File: config.mk
export PLATFORM = asap7
export DESIGN_NAME = led_pattern_sequencer
export DESIGN_NICKNAME = d
export VERILOG_FILES = /design/src/rtl/led_pattern_sequencer_pkg.sv /design/src/rtl/led_pattern_sequencer_step_tick_gen.sv /design/src/rtl/led_pattern_sequencer.sv
export SDC_FILE = /design/constraint.sdc
export NUM_CORES = 1
export LEC_CHECK = 0
export BUFFER_PORTS_ARGS = -buffer_cell BUFx2_ASAP7_75t_R
export CAP_MARGIN = 30
export CORE_ASPECT_RATIO = 0.8
export CORE_MARGIN = 1.5
export CORE_UTILIZATION = 61
export CORNER = BC
export DETAILED_ROUTE_END_ITERATION = 8
export GPL_TIMING_DRIVEN = 0
export PLACE_DENSITY_LB_ADDON = 0.08
export SLEW_MARGIN = 10
export SYNTH_ARGS = -nofsm -noshare
export SYNTH_HDL_FRONTEND = slang
export SYNTH_SLANG_ARGS = --single-unit
File: constraint.sdc
# times in ps, capacitances in fF
create_clock -name clk -period 250 [get_ports clk]
set_input_delay 50 -clock clk [delete_from_list [all_inputs] [get_ports clk]]
set_output_delay 50 -clock clk [all_outputs]
set_load 2 [all_outputs]
File: src/rtl/led_pattern_sequencer_pkg.sv
// Shared definitions for the rotating-pattern LED sequencer.
package led_pattern_sequencer_pkg;

  // Run-control state encoding.
  typedef enum logic [1:0] {
    S_IDLE  = 2'd0,
    S_RUN   = 2'd1,
    S_PAUSE = 2'd2
  } state_t;

  // Board configuration: 3 channels of 10-bit patterns, 8-bit prescaler.
  localparam int LSEQ_NUM_CH = 3;
  localparam int LSEQ_PAT_W  = 10;
  localparam int LSEQ_DIV_W  = 8;

  // Power-up patterns; channel i occupies bits [i*10 +: 10].
  localparam logic [LSEQ_NUM_CH*LSEQ_PAT_W-1:0] LSEQ_DEFAULT_PAT =
    {10'b1010101000, 10'b0110101100, 10'b0010011110};

endpackage

File: src/rtl/led_pattern_sequencer_step_tick_gen.sv
// Step prescaler: emits a one-cycle tick every div+1 enabled cycles.
// The count holds while en is low so a paused run resumes where it stopped.
module led_pattern_sequencer_step_tick_gen #(
  parameter int DIV_W = 8
) (
  input  logic             clk,
  input  logic             reset,
  input  logic             i_en,
  input  logic             i_clr,
  input  logic [DIV_W-1:0] i_div,
  output logic             o_tick
);

  logic [DIV_W-1:0] r_cnt;

  assign o_tick = i_en && (r_cnt == i_div);

  // Count 0..div while enabled, restarting from zero after each tick or on clear.
  always_ff @(posedge clk) begin
    if (reset || i_clr) begin
      r_cnt <= '0;
    end else if (i_en) begin
      r_cnt <= o_tick ? '0 : r_cnt + DIV_W'(1);
    end
  end

endmodule

File: src/rtl/led_pattern_sequencer.sv
// Rotating-pattern LED sequencer: a cfg bank written through a valid/ready
// port, a work bank that rotates one bit per step, and a start/stop/pause FSM.
module led_pattern_sequencer
  import led_pattern_sequencer_pkg::*;
#(
  parameter int                          NUM_CH      = LSEQ_NUM_CH,
  parameter int                          PAT_W       = LSEQ_PAT_W,
  parameter int                          DIV_W       = LSEQ_DIV_W,
  parameter logic [NUM_CH*PAT_W-1:0]     DEFAULT_PAT = LSEQ_DEFAULT_PAT,
  localparam int                         CH_W        = $clog2(NUM_CH),
  localparam int                         STEP_W      = $clog2(PAT_W)
) (
  input  logic              clk,
  input  logic              reset,
  input  logic              i_start,
  input  logic              i_stop,
  input  logic              i_pause,
  input  logic              i_oneshot,
  input  logic              i_dir,
  input  logic [DIV_W-1:0]  i_div,
  input  logic              i_cfg_valid,
  output logic              o_cfg_ready,
  input  logic [CH_W-1:0]   i_cfg_ch,
  input  logic [PAT_W-1:0]  i_cfg_pat,
  output logic [NUM_CH-1:0] o_led,
  output logic              o_busy,
  output logic              o_done,
  output logic [STEP_W-1:0] o_step_idx,
  output state_t            o_dbg_state
);

  state_t              r_state;
  logic [DIV_W-1:0]    r_div;
  logic                r_dir;
  logic                r_oneshot;
  logic [NUM_CH-1:0]   r_led;
  logic                r_done;
  logic [STEP_W-1:0]   r_step_idx;

  logic                w_start_acc;
  logic                w_cfg_we;
  logic                w_tick_en;
  logic                w_tick;
  logic [NUM_CH-1:0]   w_led_next;

  // Config handshake: a write transfers on any edge where i_cfg_valid and
  // o_cfg_ready are both high; ready is high only while IDLE, and the master
  // holds valid/ch/pat stable until the transfer. Out-of-range channel writes
  // transfer but update no channel.
  assign o_cfg_ready = (r_state == S_IDLE);
  assign w_cfg_we    = i_cfg_valid && o_cfg_ready;

  // stop and pause both outrank start.
  assign w_start_acc = (r_state == S_IDLE) && i_start && !i_stop && !i_pause;
  assign w_tick_en   = (r_state == S_RUN) && !i_stop && !i_pause;

  led_pattern_sequencer_step_tick_gen #(
    .DIV_W (DIV_W)
  ) u_tick_gen (
    .clk    (clk),
    .reset  (reset),
    .i_en   (w_tick_en),
    .i_clr  (w_start_acc),
    .i_div  (r_div),
    .o_tick (w_tick)
  );

  for (genvar g = 0; g < NUM_CH; g++) begin : g_ch
    logic [PAT_W-1:0] r_cfg;
    logic [PAT_W-1:0] r_work;
    logic             w_hit;

    assign w_hit         = w_cfg_we && (i_cfg_ch == CH_W'(g));
    assign w_led_next[g] = r_dir ? r_work[PAT_W-1] : r_work[0];

    // Config bank: updated only by an accepted write addressed to this channel.
    always_ff @(posedge clk) begin
      if (reset) begin
        r_cfg <= DEFAULT_PAT[g*PAT_W +: PAT_W];
      end else if (w_hit) begin
        r_cfg <= i_cfg_pat;
      end
    end

    // Work bank: loaded at start (seeing a same-edge write), rotated on each tick.
    always_ff @(posedge clk) begin
      if (reset) begin
        r_work <= DEFAULT_PAT[g*PAT_W +: PAT_W];
      end else if (w_start_acc) begin
        r_work <= w_hit ? i_cfg_pat : r_cfg;
      end else if (w_tick) begin
        r_work <= r_dir ? {r_work[PAT_W-2:0], r_work[PAT_W-1]}
                        : {r_work[0], r_work[PAT_W-1:1]};
      end
    end
  end

  // Run-control FSM with registered led, step index and done pulse.
  always_ff @(posedge clk) begin
    if (reset) begin
      r_state    <= S_IDLE;
      r_div      <= '0;
      r_dir      <= 1'b0;
      r_oneshot  <= 1'b0;
      r_led      <= '0;
      r_done     <= 1'b0;
      r_step_idx <= '0;
    end else begin
      r_done <= 1'b0;
      case (r_state)
        S_IDLE: begin
          if (w_start_acc) begin
            r_state    <= S_RUN;
            r_div      <= i_div;
            r_dir      <= i_dir;
            r_oneshot  <= i_oneshot;
            r_step_idx <= '0;
          end
        end
        S_RUN: begin
          if (i_stop) begin
            r_state    <= S_IDLE;
            r_led      <= '0;
            r_step_idx <= '0;
          end else if (i_pause) begin
            r_state <= S_PAUSE;
          end else if (w_tick) begin
            r_led <= w_led_next;
            if (r_step_idx == STEP_W'(PAT_W - 1)) begin
              r_step_idx <= '0;
              if (r_oneshot) begin
                r_state <= S_IDLE;
                r_done  <= 1'b1;
              end
            end else begin
              r_step_idx <= r_step_idx + STEP_W'(1);
            end
          end
        end
        S_PAUSE: begin
          if (i_stop) begin
            r_state    <= S_IDLE;
            r_led      <= '0;
            r_step_idx <= '0;
          end else if (!i_pause) begin
            r_state <= S_RUN;
          end
        end
        default: r_state <= S_IDLE;
      endcase
    end
  end

  assign o_led       = r_led;
  assign o_busy      = (r_state == S_RUN) || (r_state == S_PAUSE);
  assign o_done      = r_done;
  assign o_step_idx  = r_step_idx;
  assign o_dbg_state = r_state;

endmodule

Word level (Yosys, flattened, before mapping)
Index checks and enable logic that the tools add are counted.
{ "totals": {"ff_bits": 88, "in_bits": 28, "out_inout_bits": 12, "wordCells": 95} }
{ "op_classes": {"n_addsub": 2, "eq_ne": 14, "n_mux": 38, "bitwise": 3, "reduce_logical": 24} }
{ "op_table": {"columns": ["operator", "count"], "rows": [
  ["10-bit two-way mux", 12],
  ["4-bit two-way mux", 6],
  ["2-bit two-way mux", 8],
  ["3-bit two-way mux", 4],
  ["4-bit one-hot mux with 3 select lines", 1],
  ["1-bit logical AND", 10],
  ["5-bit AND reduction", 2],
  ["8-bit by 1-bit adder with 8-bit output, second input constant", 1],
  ["8-bit equality test", 1],
  ["8-bit two-way mux", 1],
  ["4-bit inequality test, second input constant", 2],
  ["3-bit inequality test, second input constant", 2],
  ["2-bit one-hot mux with 3 select lines", 1],
  ["3-bit one-hot mux with 2 select lines", 1],
  ["6-bit OR reduction", 1],
  ["4-bit by 1-bit adder with 4-bit output, second input constant", 1],
  ["2-bit by 1-bit equality test with 1-bit output, second input constant", 2],
  ["2-bit equality test, second input constant", 2],
  ["4-bit equality test, second input constant", 1],
  ["2-bit logical NOT", 2],
  ["1-bit two-way mux", 4],
  ["4-bit by 3-bit inequality test with 1-bit output, second input constant", 1],
  ["4-bit AND reduction", 1],
  ["2-bit nonzero test", 2],
  ["8 further kinds", 12]
]} }

Longest topological paths before layout
Gate-level depths: netlist (run 1).
{ "depth": {"depth_word": 8, "mapped_depth": 9, "ltp_nobuf": 5} }

Hierarchy
From an unflattened synthesis (run 1), not the netlist that was laid out.
{ "hier_totals": {"cells_unflattened": 530, "hier_area_um2": 68.322} }
{ "by_module_without_submodules": {"columns": ["module", "n_inst", "cells_each", "area_each_um2", "seq_area_each_um2"], "rows": [
  ["led_pattern_sequencer", 1, 484, 61.367, 23.328],
  ["led_pattern_sequencer_step_tick_gen", 1, 46, 6.955, 2.333]
]} }

Worst setup path after synthesis (run 1)
No wires, ideal clock.
{ "synth_timing": {"path_kind": "reg-to-reg", "start": "register u_tick_gen.r_cnt[3]", "end": "register r_state[0] (netlist: o_dbg_state[0])", "setup_time_ps": 10.1, "arrival_ps": 198.5, "required_ps": 239.9, "setup_slack_ps": 41.4, "stages_incl_launch_ff": 7, "n_path_buf": 1, "period_less_slack_ps": 208.6, "cell_sequence": "DFFHQNx1 -> XOR2x1 -> OR4x2 -> BUFx6f -> OR4x1 -> AO32x1 -> OA211x2"} }
{ "synth_between": {"elab_chain_len": 4} }
{ "synth_lines": {"columns": ["element", "line_no", "rtl"], "rows": [
  ["start, declared", "led_pattern_sequencer_step_tick_gen.sv:14", "logic [DIV_W-1:0] r_cnt;"],
  ["start signal, assigned", "led_pattern_sequencer_step_tick_gen.sv:23", "r_cnt <= o_tick ? '0 : r_cnt + DIV_W'(1);"],
  ["8-bit equality test", "led_pattern_sequencer_step_tick_gen.sv:16", "assign o_tick = i_en && (r_cnt == i_div);"],
  ["1-bit logical AND", "led_pattern_sequencer_step_tick_gen.sv:16", null],
  ["4-bit by 3-bit inequality test with 1-bit output (no source line)", null, null],
  ["5-bit AND reduction (no source line)", null, null],
  ["end signal, assigned", "led_pattern_sequencer.sv:101", "r_state <= S_IDLE;"],
  ["end signal, assigned", "led_pattern_sequencer.sv:113", "r_state <= S_RUN;"],
  ["end signal, assigned", "led_pattern_sequencer.sv:122", "r_state <= S_IDLE;"],
  ["end, declared", "led_pattern_sequencer.sv:32", "state_t r_state;"]
]} }
No other way between the ends.
A chain may end at the register's enable or synchronous reset.

Worst setup path in the final report (run 1)
{ "layout_timing": {"start": "register u_tick_gen.r_cnt[3]", "end": "register g_ch[0].r_work[2]"} }
{ "layout_between": {"elab_chain_len": 3} }
{ "layout_lines": {"columns": ["element", "line_no", "rtl"], "rows": [
  ["8-bit equality test", "led_pattern_sequencer_step_tick_gen.sv:16", null],
  ["1-bit logical AND", "led_pattern_sequencer_step_tick_gen.sv:16", null],
  ["2-bit nonzero test (no source line)", null, null],
  ["end signal, assigned", "led_pattern_sequencer.sv:88", "r_work <= DEFAULT_PAT[g*PAT_W +: PAT_W];"],
  ["end signal, assigned", "led_pattern_sequencer.sv:90", "r_work <= w_hit ? i_cfg_pat : r_cfg;"],
  ["end signal, assigned", "led_pattern_sequencer.sv:92", "r_work <= r_dir ? {r_work[PAT_W-2:0], r_work[PAT_W-1]}"],
  ["end, declared", "led_pattern_sequencer.sv:70", "logic [PAT_W-1:0] r_work;"]
]} }
No other way between the ends.

==> results of run 1 <==
critical path, stage by stage (launching register included):
cell	delay, ps
DFFHQNx1	52
XOR2x1	23
OR4x2	41
NOR3x1	29
BUFx2	31
OA21x2	20
AO21x1	13
stage by stage:
step,power (mW),cells
after floorplan,0.803,571
after global placement,0.841,679
after detailed placement,0.843,679
after CTS,1.13,695
after global routing,1.15,695
final,1.13,695
layout by cell type (no fill, tap or decap), drive strengths merged:
cell and instances:
DFFHQN 88, AO32 6, AO22 1, AO221 2, AND3 17, OR4 33
BUF 99, OAI21 12, OAI22 6, XOR2 11, OR5 3, OR2 28
AO21 49, AOI21 11, AND2 22, NAND3 1, OR3 12, OA22 1
AND5 2, NOR3 1, NAND2 47, INV 61, AND4 18, AO31 1
AOI211 8, OA31 3, OA211 19, NOR2 12, OA21 51
kinds of logic after synthesis:
| group | synth area share, % |
|---|---|
| buf+inv | 9.11 |
| compound gates | 26.5 |
| xor+xnor | 2.50 |
| simple gates | 25.8 |
| flops | 36.1 |
per-layer routing:
metal / up-vias / wire length, um
M7: - / 0
M1: 2079 / -
M3: 342 / 690
M5: 0 / 18
M4: 23 / 162
M6: 0 / 0
M2: 2735 / 604
power by group through the flow:
stage / Sequential [mW] / Combinational (mW) / Clock [mW]
floorplan: 0.597 / 0.206 / 0
global placement: 0.598 / 0.242 / 0
detailed placement: 0.598 / 0.244 / 0
CTS: 0.577 / 0.245 / 0.306
global route: 0.578 / 0.256 / 0.319
finish: 0.577 / 0.247 / 0.305
cell type report:
type | instances | area (um^2) | share of cell area (%)
repair buffers | 38 | 2.77 | 3.58
flip-flops and latches | 88 | 25.7 | 33.1
multi-input cells | 377 | 39.0 | 50.3
inverters | 57 | 2.57 | 3.31
clock buffers | 12 | 1.18 | 1.53
well taps | 70 | 2.04 | 2.64
clock inverters | 4 | 0.350 | 0.452
plain buffers | 49 | 3.91 | 5.05
worst max path at each step:
stage,to,slack (ps)
6_report,g_ch[0].r_work[2],28
4_1_cts,g_ch[0].r_work[1],30
5_1_grt,g_ch[0].r_work[1],22
2_1_floorplan,o_dbg_state[0],41
3_3_place_gp,g_ch[2].r_work[9],15
3_5_place_dp,g_ch[2].r_work[9],15
flip-flops by register name (all words and copies together), names as in the netlist, 2 cells and up:
register          cells
o_step_idx            4
u_tick_gen.r_cnt      8
g_ch.r_work          30
r_div                 8
o_dbg_state           2
o_led                 3
g_ch.r_cfg           30
==> results.md, run 1 <==
- Die ar.: 191 um^2
- Initial drt markers: 128
- Layout area overhead: 8.92%
- Clk network pwr share: 27.0%
- Leading area contributor after synthesis: DFFHQNx1
- R2r setup slk: 28 ps
- Library cells used by synthesis: 37
- Post-synthesis sequential area ratio: 36.1%
- CP Capture Type: flip-flop
- RSZ-0062 raised after global routing: no
- Mapped cell area: 71.1 um^2
- Worst-margin pin slew: 61.7 ps
- Worst reg2reg path endpoint: g_ch[0].r_work[2]
- Worst setup path startpoint: u_tick_gen.r_cnt[3]
- First-pass GRT wire length: 2330 um
- CP arrival: 262 ps
- Layout cell share with drive strength beyond 1: 39.2%
- Postcts setup bufs: 0
- Setup TNS: 0 ps
- Routed wire length: 1480 um
- Status: complete, no violations
- # clock sinks: 88
- Final Cycle Share: 88.9%
- Clock root buffer: BUFx4
- Drc violations: 0
- Port buffer count: 38
- WHS Path Cells: 2
- Placed cell areas: 75.9 um^2
- Boundary pin count: 40
- Design Area, Final: 77.4 um^2
- VDD IR max: 4.05 mV
- Max-cap violation count: 0
- Hold Buf Count CTS: 0
- R2r startpoint: u_tick_gen.r_cnt[3]
- Fin. Hold Viols: 0
- Core footprint: 114 um^2
- Number of CTS-inserted buffers: 9
- Gr usage total: 9.39%
- H-tree levels: 3
- Hold path endpoint: o_dbg_state[1]
- Total number of vias: 5,179
- Post-synth ARST share: 0%
- Fmax: 4500 MHz
- Grt M4 use: 2.96%
- M3 Use GR: 18.5%
- R2R cell count: 6
- Gr busiest metal: M2
- Synth top area share: 36.1%
- Final #Nets: 648
- Chip Height: 12.7 um
- Post-CTS resize count: 0
- Min Tclk post-route: 222 ps
- Worst min-delay path class: in2reg
- Critical path class: reg2reg
- Post-layout util: 68.0%
- Switch share: 29.5%
- Number of global-route vias before repair: 4,747
- Top-count cell post-synth: DFFHQNx1
- GRT overflow: 0
- Die width: 15.1 um
- Diodes inserted: 0
- Synth top cells by count: DFFHQNx1 (88), INVx1 (55), OA21x2 (51)
- Setup violations, final: 0
- Max Slew Vio Count: 0
- Worst Min Path Start: i_pause
- Largest cells by area after synthesis: DFFHQNx1 (36%), OA21x2 (7.3%), AO21x1 (6.0%), NAND2x1 (5.8%), OR4x1 (4.3%)
- Cell Int Power: 796 uW
- Syn_nets: 599
- Num rows: 35
- Seq cells post-synth: 88
- Switching power: 333 uW
- YS warnings: 1
- Hold Slack: 15.6 ps
- Clock Latency Late Sink: 49 ps
- DP Worst Slack: 15.1 ps
- DR vias/cell: 7.45
- Comb power frac: 21.8%
- Placer Congestion: 0.601
- Post-Syn Area per Cell: 0.125 um^2
- Initial Util: 62.5%
- Reg clk slew, reported paths: 20 ps
- Avg WL per Cell: 2.12 um
- Pwr Density: 14,600 mW/mm^2
- Pleak: 50.6 nW
- Final setup margin: 27.9 ps
- Pin count of the biggest net entering global routing: 15
- Crit-path max FO: 10
- WP data required: 290 ps
- M2 GRT Util: 22.6%
- CP startpoint kind: flip-flop
- First-pass detailed-route iteration total: 4
- Fillcell total: 606
- Sequential share of power: 51.1%
- TritonCTS clock tree: done
- Top_reg_cell synth: DFFHQNx1
- Slew HR: 80.7%
- Final ANT Viol Nets: 0
- Max Clock Skew: 3.80 ps
- Clock buffer depth: 2
- Post-DP HPWL: 1120 um
- Syn Inst Count: 571
(Power assumes the default switching activity.)
==> run 2, diff against run 1 <==
--- a/config.mk
+++ b/config.mk
@@ -7,9 +7,9 @@
 export LEC_CHECK = 0
 export BUFFER_PORTS_ARGS = -buffer_cell BUFx2_ASAP7_75t_R
 export CAP_MARGIN = 30
-export CORE_ASPECT_RATIO = 0.8
+export CORE_ASPECT_RATIO = 0.7
 export CORE_MARGIN = 1.5
-export CORE_UTILIZATION = 61
+export CORE_UTILIZATION = 55
 export CORNER = BC
 export DETAILED_ROUTE_END_ITERATION = 8
 export GPL_TIMING_DRIVEN = 0
==> constraint.sdc (replaced) <==
# times in ps, capacitances in fF
create_clock -name clk -period 190 [get_ports clk]
set_input_delay 38 -clock clk [delete_from_list [all_inputs] [get_ports clk]]
set_output_delay 38 -clock clk [all_outputs]
set_load 2 [all_outputs]
==> run 2 against run 1 <==
  * The run now ends with setup timing unresolved
  * Clock-buffer cell count up 3
  * Cell count up 4.9%
  * Fmax up 5.1%
  * Die area up 8.8%
  * Register-to-register slack worse by 49 ps
  * Routed wire length up 15%
  * Via count up 9.3%
  * First-iteration DRC count up 16%
  * Critical path depth up 2
  * Clock skew about the same
  * Non-clock buffer count up 36
  * Critical path type unchanged
==> results.md, run 2 (same netlist as run 1, synthesis figures left out) <==
- Cell Int Power: 1.18 mW (+48%)
- WP data required: 231 ps (-59 ps)
- Number of CTS-inserted buffers: 9 (unchanged)
- Worst path most repeated cell: BUFx6f
- First-pass detailed-route iteration total: 4 (unchanged)
- M4 routed WL: 235 um (+45%)
- Chip Height: 12.5 um (-1.1%)
- Boundary pin count: 40 (unchanged)
- Core footprint: 124 um^2 (+9.3%)
- Most frequent cells in the layout: DFFHQNx1 (87), BUFx2 (66), INVx1 (54)
- Sequential share of power: 46.7% (-4.4 points)
- CP startpoint kind: flip-flop
- Wl on M2: 688 um (+14%)
- Drc violations: 0 (unchanged)
- Placer Congestion: 0.579 (-3.8%)
- Final #Nets: 684 (+5.6%)
- GRT overflow: 0 (unchanged)
- CP Capture Type: flip-flop
- Hold Slack: 5.23 ps (-10.4 ps)
- Post-DP HPWL: 1230 um (+9.4%)
- Number of global-route vias before repair: 4,925 (+3.7%)
- Gr usage total: 9.69% (+0.29 points)
- Switch share: 27.4% (-2.1 points)
- Pin count of the biggest net entering global routing: 14 (-1)
- Clock buffer depth: 2 (unchanged)
- H-tree levels: 3 (unchanged)
- Fmax: 4730 MHz (+5.1%)
- Comb power frac: 23.3% (+1.5 points)
- Max layer used: M5
- Clock Latency Late Sink: 49 ps (about the same)
- Reg clk slew, reported paths: 20 ps (about the same)
- First-pass GRT wire length: 2550 um (+9.3%)
- Initial drt markers: 149 (+16%)
- CP max stage cell: DFFHQNx1
- Die ar.: 208 um^2 (+8.8%)
- DR vias/cell: 7.77 (+4.2%)
- Slew HR: 85.4% (+4.6 points)
- RSZ-0062 raised after global routing: yes
- Crit-path max FO: 10 (unchanged)
- Critical path class: reg2reg
- Final ANT Viol Nets: 0 (unchanged)
- Fillcell total: 629 (+3.8%)
- Setup violations, final: 44 (+44)
- Max Clock Skew: 3.79 ps (-0.0129 ps)
- Clk network pwr share: 30.0% (+3.0 points)
- Avg WL per Cell: 2.32 um (+9.2%)
- Pwr Density: 19,500 mW/mm^2 (+34%)
- Diodes inserted: 0 (unchanged)
- Layout cell share with drive strength beyond 1: 43.4% (+4.2 points)
- Fin. Hold Viols: 0 (unchanged)
- Top Registers: g_ch.r_cfg (30), g_ch.r_work (30)
- Layout area overhead: 17.2%
- Max-cap violation count: 0 (unchanged)
- Max Slew Vio Count: 0 (unchanged)
- Num rows: 34 (-2.9%)
- Worst min-delay path class: in2reg
- Routed wire length: 1690 um (+15%)
- Hold Buf Count CTS: 0 (unchanged)
- VDD IR max: 5.60 mV (+38%)
- Most common cell after layout, fill and taps aside: DFFHQNx1
- CP arrival: 252 ps (-10 ps)
- Pleak: 59.1 nW (+17%)
- # clock sinks: 88 (unchanged)
- Critical Path Max Stage Delay: 44 ps (-8 ps)
- Failing checks: setup timing
- Total number of vias: 5,662 (+9.3%)
- Dpl cells: 677 (-0.29%)
- Switching power: 446 uW (+34%)
- Initial Util: 57.1% (-5.3 points)
- Final Cycle Share: 111% (+22 points)
- Final setup margin: -21.3 ps (-49.1 ps)
- Die width: 16.6 um (+10%)
- Worst-margin pin slew: 46.8 ps (-14.8 ps)
- WL M3: 730 um (+5.8%)
- CP Cell Sequence: XOR2x2 > OR4x2 > BUFx6f > NOR3x2 > BUFx6f > BUFx12f > OA21x2 > AO21x1
- Clock root buffer: BUFx4
- Power, Total: 1.63 mW (+44%)
- Non-filler instance count after layout: 729 (+4.9%)
- Port buffer count: 38 (unchanged)
- Status: complete, but fails checks
- Min Tclk post-route: 211 ps (-10.9 ps)
- TritonCTS clock tree: done
[run 2: changes by cell type in the layout (fill, tap and decap cells not counted), sizes merged]
| cell | before | now |
|---|---|---|
| INV | 61 | 58 |
| BUF | 99 | 138 |
[run 2: cell type report]
class	count	area [um^2]	area share (%)
multi-input combinational	377	39.5	47.4
sequential	88	25.7	30.8
timing repair buffer	74	6.63	7.96
buffer	49	5.00	6.00
inverter	57	2.60	3.12
tap	68	1.98	2.38
clock buffer	15	1.88	2.26
clock inverter	1	0.0729	0.0875
[run 2: metrics by stage]
stage	utilization [%]	instance area [um^2]	setup TNS, ps	setup WS (ps)
after floorplan	-	71.4	-225	-13.7
after global placement	61.2	76.2	-1151	-36.6
after CTS	65.3	81.2	-483	-20.9
after global routing	66.9	83.3	-844	-25.9
after detailed placement	61.2	76.2	-1167	-35.4
final	66.9	83.3	-656	-21.3
[run 2: metal layers]
| metal | vias up | global-route usage [%] |
|---|---|---|
| M1 | 2149 | - |
| M2 | 3035 | 25.1 |
| M3 | 436 | 17.1 |
| M4 | 42 | 2.89 |
| M5 | 0 | 2.02 |
| M6 | 0 | 0 |
| M7 | - | 0 |
[run 2: worst max-delay path, delay by kind of cell (launching register included)]
family	cells	cell delay, ps
xor gates and xnor gates	1	24
DFF	1	44
buffers and inverters	3	50
and+or+nand+nor	2	51
AOI/OAI and AO/OA	2	29
[run 2: final timing paths]
| path | start | endpoint | slack (ps) | depth (start not counted) |
|---|---|---|---|---|
| max | r_div[4] | g_ch[2].r_work[7] | -21 | 8 |
| min | i_pause | o_dbg_state[1] | 5 | 2 |
| max reg2reg | r_div[4] | g_ch[2].r_work[7] | -21 | 8 |
| min reg2reg | g_ch[2].r_work[1] | g_ch[2].r_work[1] | 37 | 1 |
[run 2: timing repair]
| item | 4_1_cts | 5_1_grt |
|---|---|---|
| resized for setup | 20 | 28 |
| pin swaps | 11 | 8 |
| endpoints found under the setup margin | 56 | 58 |
| gates cloned | 3 | 0 |
| setup buffers | 22 | 11 |
[run 2: power groups by stage]
stage / combinational [mW] / sequential, mW / clock, mW
global placement: 0.325 / 0.788 / 0
finish: 0.379 / 0.760 / 0.487
CTS: 0.356 / 0.760 / 0.489
floorplan: 0.275 / 0.785 / 0
global route: 0.392 / 0.761 / 0.506
detailed placement: 0.328 / 0.788 / 0
==> run 3, diff against run 2 <==
--- a/config.mk
+++ b/config.mk
@@ -14,6 +14,7 @@
 export DETAILED_ROUTE_END_ITERATION = 8
 export GPL_TIMING_DRIVEN = 0
 export PLACE_DENSITY_LB_ADDON = 0.08
+export SKIP_LAST_GASP = 1
 export SLEW_MARGIN = 10
 export SYNTH_ARGS = -nofsm -noshare
 export SYNTH_HDL_FRONTEND = slang
==> run 3 against run 2 <==
  * The flow still finishes with violations (setup timing)
  * Register-to-register slack hardly changed
  * Final area decreased by 0.30%
  * Clock skew decreased by 0.45 ps
  * Die area is the same
  * Via count shrank 0.23%
  * Sequential cell count did not move
  * Sequential share of layout area up 0.092 points
  * Clock-buffer cell count stayed put
  * Critical path type unchanged
==> results.md, run 3 (same netlist as run 1, synthesis figures left out) <==
- Pwr Density: 19,600 mW/mm^2 (+0.20%)
- Final ANT Viol Nets: 0 (unchanged)
- Levels on crit path: 8 (unchanged)
- Num rows: 34 (unchanged)
- Fin. Hold Viols: 0 (unchanged)
- R2R cell count: 8 (unchanged)
- Pin count of the biggest net entering global routing: 14 (unchanged)
- Max Slew Vio Count: 0 (unchanged)
- Clock buffer depth: 2 (unchanged)
- CP Cell Sequence: XOR2x2 > OR4x2 > BUFx6f > NOR3x2 > BUFx6f > BUFx12f > OA21x2 > AO21x1
- Core footprint: 124 um^2 (unchanged)
- Drc violations: 0 (unchanged)
- Max Clock Skew: 3.34 ps (-0.450 ps)
- Critical Path Max Stage Delay: 47 ps (+3 ps)
- Worst min-delay path class: in2reg
- DR vias/cell: 7.74 (-0.37%)
- WHS Path Cells: 2 (unchanged)
- Gr busiest metal: M2
- Clock root buffer: BUFx4
- Number of global-route vias before repair: 4,924 (-0.020%)
- Worst reg2reg path endpoint: g_ch[2].r_work[7]
- Clk network pwr share: 30.1% (about the same)
- Reg clk slew, reported paths: 20 ps (about the same)
- Worst Min Path Start: i_pause
- R2r startpoint: u_tick_gen.r_cnt[6]
- Final Cycle Share: 112% (+0.40 points)
- Post-DP HPWL: 1230 um (unchanged)
- H-tree levels: 3 (unchanged)
- Hold path endpoint: o_dbg_state[1]
- Worst-margin pin slew: 46.6 ps (-0.261 ps)
- Layout cell share with drive strength beyond 1: 43.2% (-0.22 points)
- CP max stage cell: DFFHQNx1
- Cell Int Power: 1.18 mW (-0.19%)
- Worst path most repeated cell: BUFx6f
- Routed wire length: 1680 um (-0.30%)
- Final setup margin: -22.0 ps (-0.762 ps)
- R2r setup slk: -22 ps (about the same)
- Delay-heaviest family, CP: buffers and inverters
- TritonCTS clock tree: done
- Final #Nets: 685 (+0.15%)
- Switching power: 447 uW (+0.14%)
- # clock sinks: 88 (unchanged)
- Setup violations, final: 45 (+2.3%)
- Port buffer count: 38 (unchanged)
- Die ar.: 208 um^2 (unchanged)
- Most frequent cells in the layout: DFFHQNx1 (87), BUFx2 (68), INVx1 (54)
- Initial drt markers: 171 (+15%)
- M3 Use GR: 17.1% (-0.030 points)
- Placed cell areas: 76.2 um^2 (unchanged)
- Avg WL per Cell: 2.31 um (-0.43%)
- Comb power frac: 23.1% (-0.2 points)
- GRT overflow: 0 (unchanged)
- Min Tclk post-route: 212 ps (+0.762 ps)
- WP data required: 231 ps (about the same)
- CP Buf/Inv Count: 3 (unchanged)
- Pleak: 58.5 nW (-0.92%)
- Layout area overhead: 16.8%
- Boundary pin count: 40 (unchanged)
- Setup TNS: -682 ps (-26.2 ps)
- Chip Height: 12.5 um (unchanged)
- Total number of vias: 5,649 (-0.23%)
- Crit-path max FO: 10 (unchanged)
- Grt M4 use: 2.89% (unchanged)
- Clock Latency Late Sink: 49 ps (about the same)
- Most common cell after layout, fill and taps aside: DFFHQNx1
- Design Area, Final: 83.0 um^2 (-0.30%)
- CP Capture Type: flip-flop
- Diodes inserted: 0 (unchanged)
- First-pass detailed-route iteration total: 4 (unchanged)
- Placer Congestion: 0.579 (unchanged)
- Slew HR: 85.4% (about the same)
- Critical path class: reg2reg
- CP startpoint kind: flip-flop
- Fmax: 4720 MHz (-0.36%)
- Number of CTS-inserted buffers: 9 (unchanged)
- First-pass GRT wire length: 2540 um (-0.24%)
- Top Registers: g_ch.r_cfg (30), g_ch.r_work (30)
- Dpl cells: 677 (unchanged)
- Failing checks: setup timing
- DP Worst Slack: -35.4 ps (unchanged)
- Switch share: 27.5% (+0.066 points)
- Status: complete, but fails checks
- Power, Total: 1.62 mW (about the same)
- M2 GRT Util: 25.0% (-0.067 points)
- Gr usage total: 9.67% (-0.020 points)
- Initial Util: 57.1% (unchanged)
- CP arrival: 253 ps (about the same)
- Sequential share of power: 46.8% (about the same)
- VDD IR max: 5.62 mV (+0.39%)
- Non-filler instance count after layout: 730 (+0.14%)
- Die width: 16.6 um (unchanged)
- RSZ-0062 raised after global routing: yes
- Max-cap violation count: 0 (unchanged)
## run 3: worst reg2reg max path, stage by stage, from the launching register on
cell and delay, ps:
DFFHQNx1 47, XOR2x2 23, OR4x2 38, BUFx6f 20, NOR3x2 12, BUFx6f 17
BUFx12f 18, OA21x2 18, AO21x1 13
## run 3: layer usage
metal,wire [um],share of wire [%],vias to the layer above
M5,34,2.0,0
M2,695,41,3054
M6,0,0,0
M4,226,13,41
M3,727,43,403
M7,0,0,-
M1,-,-,2151
## run 3: how the worst max path moves through the flow
stage	slack, ps	end	from
floorplan	-14	g_ch[2].r_work[9]	u_tick_gen.r_cnt[5]
global placement	-37	g_ch[2].r_work[9]	i_pause
detailed placement	-35	g_ch[2].r_work[9]	i_pause
CTS	-21	g_ch[2].r_work[1]	u_tick_gen.r_cnt[6]
global route	-26	g_ch[2].r_work[7]	u_tick_gen.r_cnt[6]
finish	-22	g_ch[2].r_work[7]	u_tick_gen.r_cnt[6]
## run 3: metrics by stage
stage | hold slack, ps | utilization, %
2_1_floorplan | 35.3 | -
3_3_place_gp | 36.5 | 61.2
3_5_place_dp | 37.0 | 61.2
4_1_cts | 4.00 | 65.2
5_1_grt | 3.27 | 66.7
6_report | 5.21 | 66.7
## run 3: repair_timing
item                                    in CTS  in global routing
setup buffers                               22                 12
gates resized for setup                     18                 20
endpoints found under the setup margin      56                 58
gates cloned                                 3                  0
hold buffers                                 0                  0
pin swaps                                   11                  8
## run 3: power by group through the flow
| stage | Sequential [mW] | Clock [mW] | Combinational, mW |
|---|---|---|---|
| after floorplan | 0.785 | 0 | 0.275 |
| after global placement | 0.788 | 0 | 0.325 |
| after detailed placement | 0.788 | 0 | 0.328 |
| after CTS | 0.760 | 0.489 | 0.355 |
| after global routing | 0.761 | 0.506 | 0.388 |
| final | 0.760 | 0.489 | 0.376 |
## run 3: area by class of cell
cell class | instances | area, um^2
plain buffers | 49 | 4.93
clock buffers | 15 | 1.88
clock inverters | 1 | 0.0729
fillers | 629 | 41.4
inverters | 57 | 2.60
multi-input cells | 377 | 39.3
flip-flops and latches | 88 | 25.7
well taps | 68 | 1.98
repair buffers | 75 | 6.59
